--- config.mk ---
export PLATFORM = asap7
export DESIGN_NAME = luces_intermitentes_multicanal
export DESIGN_NICKNAME = d
export VERILOG_FILES = /design/src/rtl/luces_intermitentes_multicanal.sv
export SDC_FILE = /design/constraint.sdc
export NUM_CORES = 1
export LEC_CHECK = 0
export BUFFER_PORTS_ARGS = -buffer_cell BUFx2_ASAP7_75t_R
export CAP_MARGIN = 20
export CORE_MARGIN = 1.2
export CORE_UTILIZATION = 55
export CORNER = BC
export CTS_BUF_LIST = BUFx2_ASAP7_75t_R
export CTS_CLUSTER_DIAMETER = 40
export DETAILED_ROUTE_END_ITERATION = 12
export GPL_TIMING_DRIVEN = 0
export PLACE_DENSITY = 0.77
export SETUP_SLACK_MARGIN = 2.0
export SLEW_MARGIN = 10
export SYNTH_ARGS = -nofsm -noshare
export SYNTH_HDL_FRONTEND = slang
export SYNTH_SLANG_ARGS = --single-unit
--- constraint.sdc ---
# times in ps, capacitances in fF
create_clock -name Reloj -period 312 [get_ports Reloj]
set_input_delay 62.4 -clock Reloj [delete_from_list [all_inputs] [get_ports Reloj]]
set_output_delay 62.4 -clock Reloj [all_outputs]
set_load 1 [all_outputs]
--- src/rtl/luces_intermitentes_multicanal.sv ---
// N-channel LED flasher: shared base-tick prescaler, blink-pulse timer and
// per-channel mode decode into a registered LED bank.
module luces_intermitentes_multicanal #(
  parameter int unsigned N_CH       = 4,
  parameter int unsigned PERIOD_CYC = 50_000_000,
  parameter int unsigned PULSE_CYC  = 10_000_000,
  parameter int unsigned ALTERNAR   = 1
) (
  input  logic              Reloj,
  input  logic              Reset,
  input  logic              Enable,
  input  logic [2*N_CH-1:0] Modo,
  output logic              Tick,
  output logic [N_CH-1:0]   LED
);

  localparam int unsigned CW = $clog2(PERIOD_CYC);
  localparam int unsigned PW = $clog2(PULSE_CYC + 1);
  localparam logic [CW-1:0] CNT_LAST   = CW'(PERIOD_CYC - 1);
  localparam logic [PW-1:0] PULSE_LOAD = PW'(PULSE_CYC);

  typedef enum logic [1:0] {
    MODO_APAGADO = 2'b00,
    MODO_FIJO    = 2'b01,
    MODO_CONMUTA = 2'b10,
    MODO_PULSO   = 2'b11
  } modo_e;

  logic [CW-1:0]   cnt;
  logic [PW-1:0]   pcnt;
  logic            base;
  logic            pulse;
  logic            fin_periodo;
  logic [N_CH-1:0] led_next;

  assign fin_periodo = Enable && (cnt == CNT_LAST);
  assign pulse       = (pcnt != '0);

  always_ff @(posedge Reloj or posedge Reset) begin
    if (Reset) begin
      cnt  <= '0;
      base <= 1'b0;
      pcnt <= '0;
      Tick <= 1'b0;
      LED  <= '0;
    end else begin
      Tick <= fin_periodo;
      if (fin_periodo) begin
        cnt  <= '0;
        base <= ~base;
      end else if (Enable) begin
        cnt <= cnt + 1'b1;
      end
      // A tick reloads the pulse even while it is still running, so no gap.
      if (fin_periodo) begin
        pcnt <= PULSE_LOAD;
      end else if (Enable && pulse) begin
        pcnt <= pcnt - 1'b1;
      end
      LED <= led_next;
    end
  end

  always_comb begin
    led_next = '0;
    for (int unsigned i = 0; i < N_CH; i++) begin
      case (modo_e'(Modo[2*i +: 2]))
        MODO_APAGADO: led_next[i] = 1'b0;
        MODO_FIJO:    led_next[i] = 1'b1;
        MODO_CONMUTA: led_next[i] = ((ALTERNAR != 0) && (i % 2 == 1)) ? ~base : base;
        MODO_PULSO:   led_next[i] = pulse;
        default:      led_next[i] = 1'b0;
      endcase
    end
  end

endmodule
==> results.yml <==
run_status:
  status: "finished, final reports clean"
synth:
  synth.most_common_cell: "DFFASRHQNx1"
  synth_comb_area_leader: "simple AND/OR/NAND/NOR gates"
  synth.top_cell.area_share_pct: 43.9
  yosys.area_share.simple_pct: 29.6
  synth.cell_area_um2: 48.3
  synth-xor-area-share_pct: 7.36
  synthAdderAreaFrac_pct: 0
  ys_warn_count: 1
  synth-seq-area-share_pct: 43.9
  yosysUniqueCellTypes: 32
  yosysTopAreaCell: "DFFASRHQNx1"
  avgSynthCellArea_um2: 0.148
  synth.area.top_cells: "DFFASRHQNx1, OR4x1, AND4x1"
  synth_compound_area_share_pct: 13.6
  synth_seq_cells: 56
  async_reset_ff_share_pct: 100
  ys.flop_type: "DFFASRHQNx1"
  synthCells: 327
  ys_top_cells_by_count: "DFFASRHQNx1, INVx1, AND2x2, OR4x1"
cts:
  cts_tree: "done"
  clock_sinks: 56
  cts-root-buf: "BUFx2"
  post-cts-setup-buffer-count: 0
  cts_resized: 0
  cts.reportedPaths.clkPinSlew_ps: 36
  cts.path.max_buffers: 2
  clock_latency_ps: 44
  cts_buffers: 5
  hold_buffers: 0
  cts_htree_levels: 2
power:
  seq_power_share_pct: 53.1
  power_switching_mw: 0.256
  cellLeakagePower_nw: 27.7
  power_density_mw_per_mm2: 13000
  ir_drop_mv: 3.53
  comb_power_share_pct: 30.8
  p_int_mw: 0.455
  switching_share_pct: 36.0
  p_clk_share_pct: 16.1
final_layout:
  final_cells: 473
  drive_gt1_share_pct: 28.1
  nFillCells: 432
  syn2layout_area_growth_pct: 13.1
  antennaDiodeCount: 0
  nets: 415
global_route:
  gr-total-overflow: 0
  track_usage_pct: 7.86
  grt_pass1_wl_um: 1440
  grt_max_degree: 40
  grt_pass1_vias: 3116
worst_setup_path:
  start_kind: "flop"
  worstPathMaxFanout: 10
  critical_path.max_stage_delay_ps: 60
  r2r_slack_ps: 67
  path_cells: "OR4x1, OR4x1, OR3x1, BUFx6f, OR2x2, BUFx3, NAND2x1"
  ff2ff_path_depth: 7
  critical-path-top-delay-family: "simple AND/OR/NAND/NOR gates"
  critPathSlowestCell: "DFFASRHQNx1"
  path_common_cell: "OR4x1"
  critPathKind: "flop to flop"
  r2r_start: "cnt[21]$_DFFE_PP0P_"
  worst_r2r_endpoint: "pcnt[15]$_DFFE_PP0P_"
  critical_path_required_ps: 342
  critPathBufInv: 2
  worstSetupEndpointType: "flop"
  cp.arrival_ps: 274
timing:
  maxSlewViolCount: 0
  relSlewSlack_pct: 79.4
  finClkSkew_ps: 5.13
  hold_viol_final: 0
  min_period_over_period_pct: 78.4
  final.setup.tns_ps: 0
  setup_violations: 0
  fin_crit_ps: 245
  fmax_mhz: 4090
  grt_setup_unrepaired: "no"
  fin_hold_ws_ps: 23.9
  tightest_slew_ps: 65.8
routing:
  dr.pass1.iters: 4
  drcViolationCount: 0
  routed_wl_um: 865
  m4WireLength_um: 76
  wl_m2_um: 334
  viasPerCell: 7.08
  wl_m3_um: 443
  ant_nets: 0
  avgRoutedWirePerCell_um: 1.83
  drtIter0Drc: 130
  vias: 3349
floorplanning:
  initial_utilization_pct: 56.7
  fp.dieH_um: 11.8
  fp.dieW_um: 11.8
  core_area_um2: 85.3
  die_area_um2: 139
  row_count: 34
  ioPinCount: 16
hold_path:
  worst_hold_path_type: "input pin to asynchronous set/reset pin"
placed_design:
  dp.cells: 465
  dp_hpwl_um: 637
  place_congestion: 0.561
  io_buffers: 14
job:
  maxCapViolations: 0
[how the worst max path moves through the flow]
stage,start,end,slack [ps],cells past startpoint
2_1_floorplan,Enable,cnt[17]$_DFFE_PP0P_,75,8
3_3_place_gp,Enable,cnt[17]$_DFFE_PP0P_,63,8
3_5_place_dp,Enable,cnt[17]$_DFFE_PP0P_,62,8
4_1_cts,pcnt[18]$_DFFE_PP0P_,pcnt[1]$_DFFE_PP0P_,69,7
5_1_grt,pcnt[18]$_DFFE_PP0P_,pcnt[1]$_DFFE_PP0P_,60,7
6_report,cnt[21]$_DFFE_PP0P_,pcnt[15]$_DFFE_PP0P_,67,7
[kinds of logic (layout without fill, tap and decap cells)]
group / after synthesis / in the layout
simple gates: 146 / 146
compound gates: 60 / 60
flops: 56 / 56
buf+inv: 42 / 65
xor+xnor: 22 / 22
other cells: 1 / 56
[worst register-to-register path: stages (launching register included)]
cell and delay, ps:
DFFASRHQNx1 60, OR4x1 40, OR4x1 29, OR3x1 23
BUFx6f 18, OR2x2 22, BUFx3 24, NAND2x1 15
[registers in the layout, summed over array words and instances (netlist names)]
| register | count |
|---|---|
| LED | 4 |
| pcnt | 24 |
| cnt | 26 |
| Tick | 1 |
| base | 1 |
[cells in the final DEF (no fill, tap or decap), drive strengths merged, types with 8 or more instances in the layout]
cell type	netlist	final
DFFASRHQN	56	56
TIEHI	1	56
BUF	18	39
INV	24	26
AND2	22	22
OR4	21	21
AND4	19	19
NAND2	19	19
AND3	17	17
OA21	17	17
OR3	17	17
AOI21	15	15
OAI21	12	12
AO21	12	12
XNOR2	12	12
XOR2	10	10
OR5	9	9
OR2	8	8
[power groups by stage]
stage	Sequential (mW)	Combinational, mW	Clock [mW]
floorplan	0.375	0.195	0
finish	0.378	0.219	0.115
detailed placement	0.385	0.216	0
CTS	0.377	0.218	0.117
global route	0.383	0.227	0.122
global placement	0.384	0.212	0
[area by class of cell]
class                           instances  area [µm²]  share of cell area [%]
Clock inverter                          2       0.146                   0.267
Tie cell                               56        2.45                    4.48
Tap cell                               68        1.98                    3.63
Clock buffer                            6       0.437                   0.800
Sequential cell                        56        21.2                    38.8
Inverter                               24        1.08                    1.97
Timing Repair Buffer                   15        1.34                    2.45
Multi-Input combinational cell        228        24.4                    44.7
Buffer                                 18        1.55                    2.83
[layer usage]
metal  up-vias  part of all wire [%]  GRT usage [%]
M1        1252                     -              -
M2        1867                    39           18.5
M3         219                    51           16.7
M4          11                   8.8           1.54
M5           0                   1.2           1.32
M6           0                     0              0
M7           -                     0              0
[per-stage QoR]
step | total power, mW | utilization, % | setup WS (ps) | area [µm²]
CTS | 0.711 | 64.1 | 69.2 | 54.6
detailed placement | 0.601 | 63.4 | 61.6 | 54.1
global route | 0.732 | 64.1 | 59.9 | 54.6
finish | 0.711 | 64.1 | 67.4 | 54.6
floorplan | 0.570 | - | 75.2 | 50.7
global placement | 0.595 | 63.0 | 62.7 | 53.7
No activity file was read; power rests on OpenSTA's default activity.
